File: src/rtl/memory_fifo_controller.sv
// memory_fifo_controller: FIFO over a single-port async-read memory, one access per cycle plus a one-word output register
module memory_fifo_controller #(
    parameter int BITS              = 64,
    parameter int ADDRESS_BUS_WIDTH = 6
) (
    input  logic                         Clock,
    input  logic                         Reset_n,
    input  logic                         Flush,
    input  logic [BITS-1:0]              InData,
    input  logic                         InValid,
    output logic                         InReady,
    output logic [BITS-1:0]              OutData,
    output logic                         OutValid,
    input  logic                         OutReady,
    output logic [BITS-1:0]              MemD,
    output logic [ADDRESS_BUS_WIDTH-1:0] MemAddress,
    output logic                         MemWE,
    input  logic [BITS-1:0]              MemQ,
    output logic [ADDRESS_BUS_WIDTH:0]   Level,
    output logic                         Empty,
    output logic                         Full
);
    localparam int AW = ADDRESS_BUS_WIDTH;
    localparam logic [AW:0] DEPTH = (AW+1)'(1 << AW);

    logic [AW-1:0]   wr_ptr_q, wr_ptr_d, rd_ptr_q, rd_ptr_d;
    logic [AW:0]     level_q, level_d;
    logic            out_valid_q, out_valid_d;
    logic [BITS-1:0] out_data_q, out_data_d;
    logic            read_cycle, write_cycle;

    always_comb begin
        read_cycle  = level_q != '0 && (!out_valid_q || OutReady);
        // Reset_n gating drops InReady/MemWE immediately, aborting an in-flight write
        InReady     = !read_cycle && level_q != DEPTH && !Flush && Reset_n;
        write_cycle = InReady && InValid;
        wr_ptr_d    = Flush ? '0 : wr_ptr_q + AW'(write_cycle);
        rd_ptr_d    = Flush ? '0 : rd_ptr_q + AW'(read_cycle);
        level_d     = Flush ? '0 : level_q + (AW+1)'(write_cycle) - (AW+1)'(read_cycle);
        out_valid_d = Flush ? 1'b0 : read_cycle ? 1'b1 : out_valid_q && !OutReady;
        out_data_d  = Flush ? '0 : read_cycle ? MemQ : out_data_q;
    end

    always_ff @(posedge Clock or negedge Reset_n) begin
        if (!Reset_n) begin
            wr_ptr_q    <= '0;
            rd_ptr_q    <= '0;
            level_q     <= '0;
            out_valid_q <= 1'b0;
            out_data_q  <= '0;
        end else begin
            wr_ptr_q    <= wr_ptr_d;
            rd_ptr_q    <= rd_ptr_d;
            level_q     <= level_d;
            out_valid_q <= out_valid_d;
            out_data_q  <= out_data_d;
        end
    end

    assign MemD       = InData;
    assign MemAddress = write_cycle ? wr_ptr_q : rd_ptr_q;
    assign MemWE      = write_cycle;
    assign OutData    = out_data_q;
    assign OutValid   = out_valid_q;
    assign Level      = level_q;
    assign Empty      = level_q == '0 && !out_valid_q;
    assign Full       = level_q == DEPTH;
endmodule

File: config.mk
export PLATFORM = asap7
export DESIGN_NAME = memory_fifo_controller
export DESIGN_NICKNAME = d
export VERILOG_FILES = /design/src/rtl/memory_fifo_controller.sv
export SDC_FILE = /design/constraint.sdc
export NUM_CORES = 1
export LEC_CHECK = 0
export ABC_AREA = 0
export ABC_CLOCK_PERIOD_IN_PS = 580
export BUFFER_PORTS_ARGS = -buffer_cell BUFx2_ASAP7_75t_R
export CAP_MARGIN = 30
export CORE_AREA = 1.5 1.5 13.1 13.3
export CORNER = BC
export CTS_CLUSTER_DIAMETER = 15
export DETAILED_ROUTE_END_ITERATION = 12
export DIE_AREA = 0 0 14.6 14.8
export GPL_ROUTABILITY_DRIVEN = 0
export PLACE_DENSITY = 0.86
export SLEW_MARGIN = 10
export SYNTH_ARGS = -nofsm -noshare
export SYNTH_HDL_FRONTEND = slang
export SYNTH_SLANG_ARGS = --single-unit
File: constraint.sdc
# times in ps, capacitances in fF
create_clock -name Clock -period 580 [get_ports Clock]
set_clock_uncertainty 20 [all_clocks]
set_input_delay 58 -clock Clock [delete_from_list [all_inputs] [get_ports Clock]]
set_output_delay 58 -clock Clock [all_outputs]
set_load 1 [all_outputs]
== Word-level counts from Yosys, hierarchy flattened ==
Cells that the tools add are included.

* Mux-type cells: 8
* Equality and inequality tests: 2
* Add/subtract/negate cells: 4
* Reductions and logical operators: 15

{| class="wikitable"
|+ Operators by type and width
! cell !! number
|-
| $mux 64 || 2
|-
| $mux 6 || 3
|-
| $add 6x1->6 || 2
|-
| $add 7x1->7 || 1
|-
| $eq 7x7->1 const B || 1
|-
| $logic_and 1x1->1 || 7
|-
| $logic_not 7->1 || 1
|-
| $mux 7 || 1
|-
| $ne 7x7->1 const B || 1
|-
| $reduce_bool 7->1 || 1
|-
| $sub 7x1->7 || 1
|-
| $logic_not 1->1 || 4
|-
| $mux 1 || 2
|-
| $reduce_bool 2->1 || 1
|-
| $logic_or 1x1->1 || 1
|}

* Input port bits: 133
* Word-level logic and storage cells: 34
* Output and inout port bits: 146
* Register bits: 84

== Logic depth before layout (Yosys ltp) ==
Gate-level depths: netlist of the first run.

* Word-level depth: 11
* Depth in mapped cells: 13
* Mapped depth without buffers: 11

== Least setup slack after synthesis of the first run ==
OpenSTA, ideal clock, no wires.

* Path kind: reg-to-reg
* Start point: register level_q[3] (netlist: Level[3])
* End point: register level_q[6] (netlist: Level[6])
* Arrival: 279.3 ps
* Setup slack: 266.1 ps
* Cell stages (with the launch flop): 12
* Required time: 545.4 ps
* Period minus slack after synthesis: 313.9 ps
* Buffers on the path: 1
* Setup time: 14.6 ps
* Path through: DFFASRHQNx1 > AND4x2 > AOI21x1 > BUFx3 > XNOR2x2 > NAND2x1 > FAx1 > INVx1 > OR4x1 > OA22x2 > XNOR2x2 > AND2x2

* Word-level cells in the longest chain between the ends: 10
* Elaborated cells on any way between the ends: 11
* Classes of those cells: 2 x add/sub; 1 x eq/ne; 1 x mux; 7 x reduce/logical

{| class="wikitable"
|+ RTL lines
! element !! line !! source
|-
| start: declaration || 27 || <nowiki>logic [AW:0] level_q, level_d;</nowiki>
|-
| start signal: assignment || 54 || <nowiki>level_q <= level_d;</nowiki>
|-
| $reduce_bool 7->1 || 33 || <nowiki>read_cycle = level_q != '0 && (!out_valid_q || OutReady);</nowiki>
|-
| $logic_and 1x1->1 || 33 ||
|-
| $logic_not 1->1 || 35 || <nowiki>InReady = !read_cycle && level_q != DEPTH && !Flush && Reset_n;</nowiki>
|-
| $logic_and 1x1->1 (3 in series) || 35 ||
|-
| $logic_and 1x1->1 || 36 || <nowiki>write_cycle = InReady && InValid;</nowiki>
|-
| $add 7x1->7 || 39 || <nowiki>level_d = Flush ? '0 : level_q + (AW+1)'(write_cycle) - (AW+1)'(read_cycle);</nowiki>
|-
| $sub 7x1->7 * || 39 ||
|-
| $mux 7 * || 39 ||
|-
| net level_d[6] || 27 ||
|}

The timed path passes the listed nets; every way through them passes the cells marked *.
A chain may end at the register's enable or synchronous reset.

== Final worst setup path of the first run ==
* Start point: register level_q[2] (netlist: Level[2])
* End point: output port MemAddress[0]

* Word-level cells in the longest chain between the ends: 8
* Elaborated cells on any way between the ends: 9
* Classes of those cells: 1 x eq/ne; 1 x mux; 7 x reduce/logical

{| class="wikitable"
|+ RTL lines
! element !! line !! source
|-
| $reduce_bool 7->1 || 33 ||
|-
| $logic_and 1x1->1 || 33 ||
|-
| $logic_not 1->1 || 35 ||
|-
| $logic_and 1x1->1 * (3 in series) || 35 ||
|-
| $logic_and 1x1->1 * || 36 ||
|-
| $mux 6 * || 61 || <nowiki>assign MemAddress = write_cycle ? wr_ptr_q : rd_ptr_q;</nowiki>
|-
| end: declaration || 16 || <nowiki>output logic [ADDRESS_BUS_WIDTH-1:0] MemAddress,</nowiki>
|}

Every way passes the cells marked *; elsewhere a longest branch is shown, timed or not.

==> results of run 1 <==
[power breakdown]
group | internal, uW | switching, uW | total (uW)
clock network | 77.8 | 74.5 | 152
registers | 283 | 63.0 | 346
logic | 263 | 245 | 507
[cells by family (layout without fill, tap and decap cells)]
group                      after synthesis  after routing  share of synthesized area, %
adders and majority gates                1              1                         0.312
xor gates and xnor gates                10             10                          2.47
other                                    1             84                        0.0668
buffers and inverters                  172            248                          16.0
DFF                                     84             84                          48.6
and+or+nand+nor                        119            119                          16.2
AOI/OAI and AO/OA                       93             93                          16.3
[final cells by class]
type	count	share of cell area [%]
repair buffers	154	14.8
flip-flops and latches	84	40.8
tie cells	84	4.71
clock buffers	13	2.22
inverters	79	4.46
multi-input cells	223	29.6
well taps	86	3.21
clock inverters	2	0.224
[placed cells by master (no fill, tap or decap), types with 2 or more instances in the layout]
cell type / synthesis / routed
DFFASRHQNx1: 84 / 84
AND2x2: 16 / 16
BUFx6f: 3 / 2
BUFx4: 0 / 9
OA211x2: 66 / 66
BUFx12: 0 / 3
OR3x1: 7 / 7
OA21x2: 5 / 5
XNOR2x2: 7 / 7
OR5x1: 3 / 3
BUFx2: 89 / 150
OR2x2: 7 / 7
TIEHIx1: 1 / 84
AND3x1: 10 / 10
NAND2x1: 67 / 67
OR4x1: 3 / 3
BUFx8: 0 / 2
NOR2x1: 3 / 3
XOR2x2: 2 / 2
INVx4: 0 / 2
AOI21x1: 10 / 10
INVx1: 78 / 78
AO21x1: 4 / 3
OAI21x1: 7 / 7
[Yosys cell counts, drive strengths merged]
master / n
DFFASRHQN: 84
FA: 1
OR2: 7
XOR2: 2
AND2: 16
TIEHI: 1
NAND2: 67
AO21: 4
OR5: 3
AND4: 2
AND3: 10
OR3: 8
NOR2: 3
XNOR2: 8
INV: 79
OA21: 5
OA22: 1
OR4: 3
OAI21: 7
BUF: 93
AOI21: 10
OA211: 66
[metrics by stage]
stage,area (um2),util [%],hold WS (ps)
3_5_place_dp,75.9,56.6,32.9
3_3_place_gp,75.9,56.6,32.0
5_1_grt,78.1,58.2,3.63
6_report,78.1,58.2,7.31
2_1_floorplan,69.1,-,21.1
4_1_cts,77.9,58.0,6.20
[flip-flops by register name, summed over array words and instances (netlist names)]
name,flops
Level,7
OutData,64
OutValid,1
rd_ptr_q,6
wr_ptr_q,6
[critical path, stage by stage, from the launching register on]
cell	delay, ps
DFFASRHQNx1	61
AND4x2	40
AOI21x1	30
OR3x2	51
INVx3	20
AND2x2	21
AOI21x1	7
BUFx2	16
[path summary, 6_finish.rpt]
path                                           endpoint                  start
worst max-delay path                      MemAddress[0]     Level[2]$_DFF_PN0_
worst min-delay path            OutData[26]$_DFFE_PN0P_               MemQ[26]
worst max register to register       Level[6]$_DFF_PN0_     Level[2]$_DFF_PN0_
worst min register to register    rd_ptr_q[3]$_DFF_PN0_  rd_ptr_q[3]$_DFF_PN0_
max in group asynchronous         rd_ptr_q[3]$_DFF_PN0_                Reset_n
min in group asynchronous       OutData[14]$_DFFE_PN0P_                Reset_n
[layer usage]
metal  vias up  global-route usage [%]
M4         201                    3.42
M3         382                    15.0
M7           -                       0
M6           0                   0.350
M2        2500                    17.6
M1        1688                       -
M5          24                    5.11
==> results_dict.tcl, run 1 <==
set metrics [dict create \
    status "finished clean" \
    tritoncts "done" \
    drv_cap 0 \
    rsz0062_at_grt "no" \
    htreeDepth 3 \
    drt-total-wl_um 1510 \
    initial_core_util_pct 48.8 \
    dr.max_layer_used "M6" \
    num_io_pins 279 \
    antenna_cells 0 \
    drc 0 \
    max_slew_margin_pct 33.8 \
    synth_top_cell_by_area "DFFASRHQNx1" \
    syn_inst 480 \
    hp-class "in2reg" \
    netlist-cell-type-count 28 \
    synth-seq-cells 84 \
    cp.arrival_ps 301 \
    holdBufCountCts 0 \
    dr_wl_m4_um 189 \
    synth_warnings 1 \
    m2Wirelength_um 506 \
    power.density_nw_per_um2 12900 \
    worst_slew_pin_slew_ps 212 \
    dr_wl_m3_um 654 \
    die_area_um2 216 \
    start_kind "flop" \
    core_um2 134 \
    placement.io_buffers 150 \
    clockBufferDepth 2 \
    worstHoldPathCells 2 \
    regArea_um2 31.8 \
    grt_pass1_vias 4418 \
    syn_avg_cell_area_um2 0.136 \
    rows 43 \
    cts_resized 0 \
    viasPerCell 6.61 \
    setup_viol_count_final 0 \
    timing.final.crit_share_pct 65.4 \
    grt-ovfl-total 0 \
    clock_latency_ps 48 \
    reg2reg_depth 11 \
    multi_input_area_um2 23.1 \
    ys_seq_area_share_pct 48.6 \
    synth.top_cell.area_share_pct 48.6 \
    ff2ff_setup_slack_ps 203 \
    dp_hpwl_um 1130 \
    fp.dieW_um 14.6 \
    wire_per_inst_um 2.08 \
    die_h_um 14.8 \
    grt_max_degree 85 \
    hold_viol 0 \
    timing.fmax_ghz 2.64 \
    first_iter_violations 155 \
    period_needed_ps 379 \
    leakagePower_uw 0.0363 \
    finalMaxSlewViolations 0 \
    endpoint_kind "primary output" \
    final_cell_count_no_fill 725 \
    fin_ws_ps 201 \
    clkTransAtPathRegs_ps 20 \
    fin_nets 769 \
    grt_pass1_wl_um 2280 \
    total_power_uw 1010 \
    setup_tns_ps 0 \
    cts-root-buf "BUFx4" \
    final.fill_count 664 \
    dr.pass1.iters 3 \
    drtAntennaViolNets 0 \
    dp_cells 709 \
    syn_area_um2 65.5 \
    postCtsSetupRepairBufs 0 \
    track_usage_pct 8.30 \
    numCtsBuffers 9 \
    synthToLayoutAreaGrowth_pct 19.2 \
    path_class "reg2out" \
    drive_gt1_share_pct 43.3 \
    cp_max_fo 13 \
    dp_slack_ps 209 \
    ys_top_cells_by_area "DFFASRHQNx1, OA211x2, BUFx2, NAND2x1, INVx1" \
    peakVddDrop_uv 7030 \
    vias 4795 \
    numClockSinks 84 \
    cp_data_required_time_ps 502 \
]
No activity file was read; power rests on OpenSTA's default activity.
==> run 2, diff against run 1 <==
ABC_CLOCK_PERIOD_IN_PS = 332   (was 580)
CORE_AREA = 1.5 1.5 14.1 14.3   (was 1.5 1.5 13.1 13.3)
DIE_AREA = 0 0 15.6 15.8   (was 0 0 14.6 14.8)
PLACE_DENSITY = 0.77   (was 0.86)
clock period = 332 ps   (was 580 ps; I/O delays follow)
==> run 2 against run 1 <==
  * The flow now finishes with violations (negative hold slack)
  * Combinational power rose by 91%
  * Global-route usage fell by 0.052 points
  * Register-to-register slack got worse by 180 ps
  * Via count rose by 13%
  * Clock power rose by 55%
  * Count of clock-buffer cells in the layout fell by 2
  * Sequential power rose by 71%
==> results_dict.tcl, run 2 (synthesis results as in run 1) <==
set metrics [dict create \
    slowest_stage "DFFASRHQNx1" \
    setup_viol_count_final 0 \
    num_io_pins 279 \
    max_slew_margin_pct 22.4 \
    fin_ws_ps 24.6 \
    drv_cap 0 \
    placement.io_buffers 150 \
    start_kind "flop" \
    timing.final.crit_share_pct 92.6 \
    path_buf_inv 2 \
    clock_latency_ps 48 \
    cp.arrival_ps 325 \
    drtAntennaViolNets 0 \
    grt_max_degree 85 \
    m2Wirelength_um 559 \
    dr.pass1.iters 3 \
    cts-root-buf "BUFx4" \
    crit_family "simple AND/OR/NAND/NOR gates" \
    sw_frac_of_total_pct 39.3 \
    peakVddDrop_uv 4810 \
    die_area_um2 246 \
    tritoncts "done" \
    holdWs_ps -5.95 \
    drt-total-wl_um 1680 \
    timing.fmax_ghz 3.25 \
    viasPerCell 6.16 \
    violations "negative hold slack" \
    slowest_delay_ps 46 \
    cp_data_required_time_ps 349 \
    core_um2 156 \
    path_class "reg2reg" \
    dp_slack_ps 27.9 \
    path_cells "AND4x2 > AOI21x1 > OR3x2 > INVx3 > NAND2x1 > FAx1 > INVx1 > OR4x1 > OA22x2 > XNOR2x2 > AND2x2" \
    first_iter_violations 171 \
    pwr-share-seq_pct 32.9 \
    drc 0 \
    worst_slew_pin_slew_ps 248 \
    hold_viol 6 \
    clockBufferDepth 2 \
    postCtsSetupRepairBufs 0 \
    die_h_um 15.8 \
    antenna_cells 0 \
    multi_input_area_um2 23.1 \
    vias 5404 \
    numClockSinks 84 \
    regArea_um2 31.8 \
    internal_power_uw 1090 \
    grt_pass1_wl_um 2640 \
    drive_gt1_share_pct 53.9 \
    final.fill_count 747 \
    finalMaxSlewViolations 0 \
    initial_core_util_pct 41.9 \
    fin_nets 914 \
    cp_max_fo 6 \
    htreeDepth 3 \
    rows 46 \
    dr_wl_m3_um 787 \
    power.switching_uw 706 \
    rsz0062_at_grt "no" \
    fp.dieW_um 15.6 \
    period_needed_ps 307 \
    dp_hpwl_um 1150 \
    final_util_pct 56.8 \
    setup_tns_ps 0 \
    status "finished, violations left" \
    final_cell_mix "BUFx2, DFFASRHQNx1, TIEHIx1, INVx1, NAND2x1" \
    hp-class "in2async" \
    synthToLayoutAreaGrowth_pct 35.4 \
    wire_per_inst_um 1.92 \
    comb_power_share_pct 53.9 \
    grt-ovfl-total 0 \
    pwr-share-clk_pct 13.2 \
    clkTransAtPathRegs_ps 20 \
    leakagePower_uw 0.0428 \
    track_usage_pct 8.25 \
    endpoint_kind "flop" \
    total_power_uw 1790 \
    dr_wl_m4_um 198 \
    power.density_nw_per_um2 20200 \
    largest_register_ff_count 64 \
    grt_pass1_vias 5225 \
    final_common_cell "BUFx2" \
    numCtsBuffers 9 \
]
run 2: cell types whose count changed in the layout (fill, tap and decap cells not counted):
cell / change
BUFx6f: +1
BUFx12: -2
INVx5: +1
BUFx8: -2
BUFx2: +132
INVx3: +2
BUFx3: +14
run 2: per-stage QoR:
step	hold WS, ps	cell area (um2)	std cells
after CTS	3.94	88.7	877
after global placement	30.9	77.5	730
final	-5.95	88.7	877
after detailed placement	31.7	77.5	730
after global routing	2.93	88.7	877
after floorplan	-3.70	69.1	563
run 2: final cells by class:
cell class | count | area share, %
Tap cell | 92 | 3.02
Tie cell | 84 | 4.14
Clock buffer | 11 | 1.38
Inverter | 79 | 3.93
Clock inverter | 5 | 0.477
Multi-Input combinational cell | 223 | 26.1
Sequential cell | 84 | 35.9
Timing Repair Buffer | 299 | 25.1
run 2: final timing paths:
| kind | start | slack, ps | end | depth (start not counted) |
|---|---|---|---|---|
| min reg2reg | rd_ptr_q[3]$_DFF_PN0_ | 33 | rd_ptr_q[3]$_DFF_PN0_ | 2 |
| min in group Clock | MemQ[25] | 6 | OutData[25]$_DFFE_PN0P_ | 4 |
| max | Level[2]$_DFF_PN0_ | 25 | Level[6]$_DFF_PN0_ | 11 |
| max in group asynchronous | Reset_n | 213 | OutData[39]$_DFFE_PN0P_ | 4 |
| min | Reset_n | -6 | Level[5]$_DFF_PN0_ | 4 |
| max reg2reg | Level[2]$_DFF_PN0_ | 25 | Level[6]$_DFF_PN0_ | 11 |
run 2: tightest hold or removal path, cell delays in order:
cell and delay (ps):
BUFx2 10, BUFx2 12, BUFx2 13, BUFx6f 21
run 2: power by group through the flow:
stage | logic (uW) | clock network [uW] | registers (uW)
floorplan | 695 | 0 | 594
global placement | 915 | 0 | 595
detailed placement | 926 | 0 | 599
CTS | 964 | 240 | 589
global route | 1020 | 251 | 598
finish | 968 | 236 | 591
run 2: timing repair:
action	in CTS	in global routing
endpoints found under the hold margin	150	0
hold buffers	131	0
gates resized for setup	0	0
run 2: per-layer routing:
metal | global-route usage [%] | vias to the layer above | part of all wire [%]
M6 | 0.431 | 0 | 0.42
M2 | 17.2 | 2848 | 33
M4 | 3.15 | 151 | 12
M3 | 16.1 | 396 | 47
M5 | 3.90 | 30 | 7.8
M7 | 0 | - | 0
M1 | - | 1979 | -
==> run 3, diff against run 2 <==
CORE_AREA = 1.5 1.5 14.6 14.8   (was 1.5 1.5 14.1 14.3)
DIE_AREA = 0 0 16.1 16.3   (was 0 0 15.6 15.8)
PLACE_DENSITY = 0.73   (was 0.77)
==> run 3 against run 2 <==
  * The flow now finishes without violations
  * Die area is 6.5% higher
  * Total power is 0.80% higher
  * Maximum frequency is 0.31% lower
  * Sequential power hardly changed
  * Highest routed layer unchanged
==> results_dict.tcl, run 3 (synthesis results as in run 1) <==
set metrics [dict create \
    status "finished clean" \
    placement.io_buffers 150 \
    drt-total-wl_um 1700 \
    wire_per_inst_um 1.94 \
    finalMaxSlewViolations 0 \
    vias 5378 \
    reg2reg_depth 11 \
    synthToLayoutAreaGrowth_pct 35.6 \
    grt_max_degree 85 \
    cp_data_required_time_ps 347 \
    timing.final.crit_share_pct 92.9 \
    dr.max_layer_used "M6" \
    multi_input_area_um2 23.1 \
    worstHoldEndpoint "OutValid$_DFF_PN0_" \
    dr.pass1.iters 4 \
    slowest_delay_ps 45 \
    track_usage_pct 7.61 \
    worst_slew_pin_slew_ps 199 \
    slowest_stage "DFFASRHQNx1" \
    numCtsBuffers 9 \
    largest_register_ff_count 64 \
    final_cell_mix "BUFx2, DFFASRHQNx1, TIEHIx1, INVx1, NAND2x1" \
    dr_wl_m4_um 191 \
    drtAntennaViolNets 0 \
    grt_pass1_wl_um 2600 \
    rr_startpoint "Level[2]$_DFF_PN0_" \
    die_area_um2 262 \
    path_class "reg2reg" \
    dp_hpwl_um 1170 \
    num_io_pins 279 \
    grt-ovfl-total 0 \
    peakVddDrop_uv 5900 \
    viasPerCell 6.15 \
    rows 48 \
    ff2ff_setup_slack_ps 24 \
    path_cells "AND4x2 > AOI21x1 > OR3x2 > INVx3 > NAND2x1 > FAx1 > INVx1 > OR4x1 > OA22x2 > XNOR2x2 > AND2x2" \
    worstHoldPathCells 4 \
    dr_wl_m3_um 785 \
    cp_max_fo 9 \
    postCtsSetupRepairBufs 0 \
    regArea_um2 31.8 \
    core_um2 169 \
    period_needed_ps 308 \
    numClockSinks 84 \
    clockBufferDepth 2 \
    m2Wirelength_um 566 \
    r2r-end "Level[6]$_DFF_PN0_" \
    power.density_nw_per_um2 20400 \
    start_kind "flop" \
    tritoncts "done" \
    setup_tns_ps 0 \
    fin_nets 909 \
    leakagePower_uw 0.0429 \
    setup_viol_count_final 0 \
    grt_pass1_vias 5156 \
    cts-root-buf "BUFx4" \
    timing.fmax_ghz 3.24 \
    fin_ws_ps 23.7 \
    hold_viol 0 \
    cp.arrival_ps 324 \
    dp_slack_ps 26.2 \
    initial_core_util_pct 38.7 \
    die_h_um 16.3 \
    drc 0 \
    max_slew_margin_pct 37.8 \
    clkTransAtPathRegs_ps 19 \
    drv_cap 0 \
    endpoint_kind "flop" \
    min-delay-start "OutReady" \
    rsz0062_at_grt "no" \
    antenna_cells 0 \
    drive_gt1_share_pct 53.5 \
    cts_resized 0 \
    first_iter_violations 103 \
    final_common_cell "BUFx2" \
    fp.dieW_um 16.1 \
    htreeDepth 3 \
    clock_latency_ps 48 \
    final.fill_count 784 \
    hp-class "in2reg" \
]
run 3: changes by cell type in the layout (fill, tap and decap cells not counted), sizes merged:
cell / delta
BUF: -3
INV: -4
run 3: how the worst max path moves through the flow:
| stage | start | to | slack (ps) | cells past startpoint |
|---|---|---|---|---|
| 6_report | Level[2]$_DFF_PN0_ | Level[6]$_DFF_PN0_ | 24 | 11 |
| 5_1_grt | Level[2]$_DFF_PN0_ | Level[6]$_DFF_PN0_ | 14 | 11 |
| 4_1_cts | Level[2]$_DFF_PN0_ | Level[6]$_DFF_PN0_ | 23 | 11 |
| 3_5_place_dp | Level[2]$_DFF_PN0_ | Level[6]$_DFF_PN0_ | 26 | 11 |
| 3_3_place_gp | Level[0]$_DFF_PN0_ | Level[6]$_DFF_PN0_ | 31 | 11 |
| 2_1_floorplan | Level[3]$_DFF_PN0_ | Level[6]$_DFF_PN0_ | 18 | 11 |
run 3: area by class of cell:
type | count | area share [%]
clock inverter | 1 | 0.0821
multi-input combinational | 223 | 26.0
sequential | 84 | 35.9
timing repair buffer | 294 | 25.0
clock buffer | 13 | 1.82
tie | 84 | 4.14
inverter | 79 | 3.93
tap | 96 | 3.15
run 3: per-layer routing:
metal  up-vias  global-route usage (%)
M2        2817                    15.6
M5          10                    3.83
M1        1968                       -
M7           -                       0
M3         370                    14.6
M6           0                   0.118
M4         213                    3.37
run 3: power by group:
part / internal, uW / leakage [uW] / switching [uW]
logic: 506 / 0.0324 / 470
clock network: 120 / 0.00134 / 124
registers: 494 / 0.00914 / 94.2
total: 1120 / 0.0429 / 688
run 3: through the flow:
| step | util, % | total power (uW) | hold slack (ps) | cell area [um2] | instances |
|---|---|---|---|---|---|
| 5_1_grt | 52.4 | 1880 | 0.370 | 88.8 | 874 |
| 4_1_cts | 52.3 | 1810 | 0.403 | 88.6 | 871 |
| 3_5_place_dp | 45.8 | 1530 | 31.0 | 77.6 | 730 |
| 2_1_floorplan | - | 1290 | -3.70 | 69.1 | 563 |
| 3_3_place_gp | 45.8 | 1520 | 30.8 | 77.6 | 730 |
| 6_report | 52.4 | 1810 | 3.15 | 88.8 | 874 |
run 3: critical path: cells and delay by family, from the launching register on:
kind,cells,cell delay (ps)
fa+ha+maj,1,20
flops,1,45
buf+inv,2,26
simple gates,5,124
xor+xnor,1,20
compound gates,2,40
run 3: timing repair:
| action | CTS | global route |
|---|---|---|
| hold buffers | 127 | 3 |
| endpoints found under the setup margin | 0 | 0 |
| hold endpoints to repair | 106 | 11 |
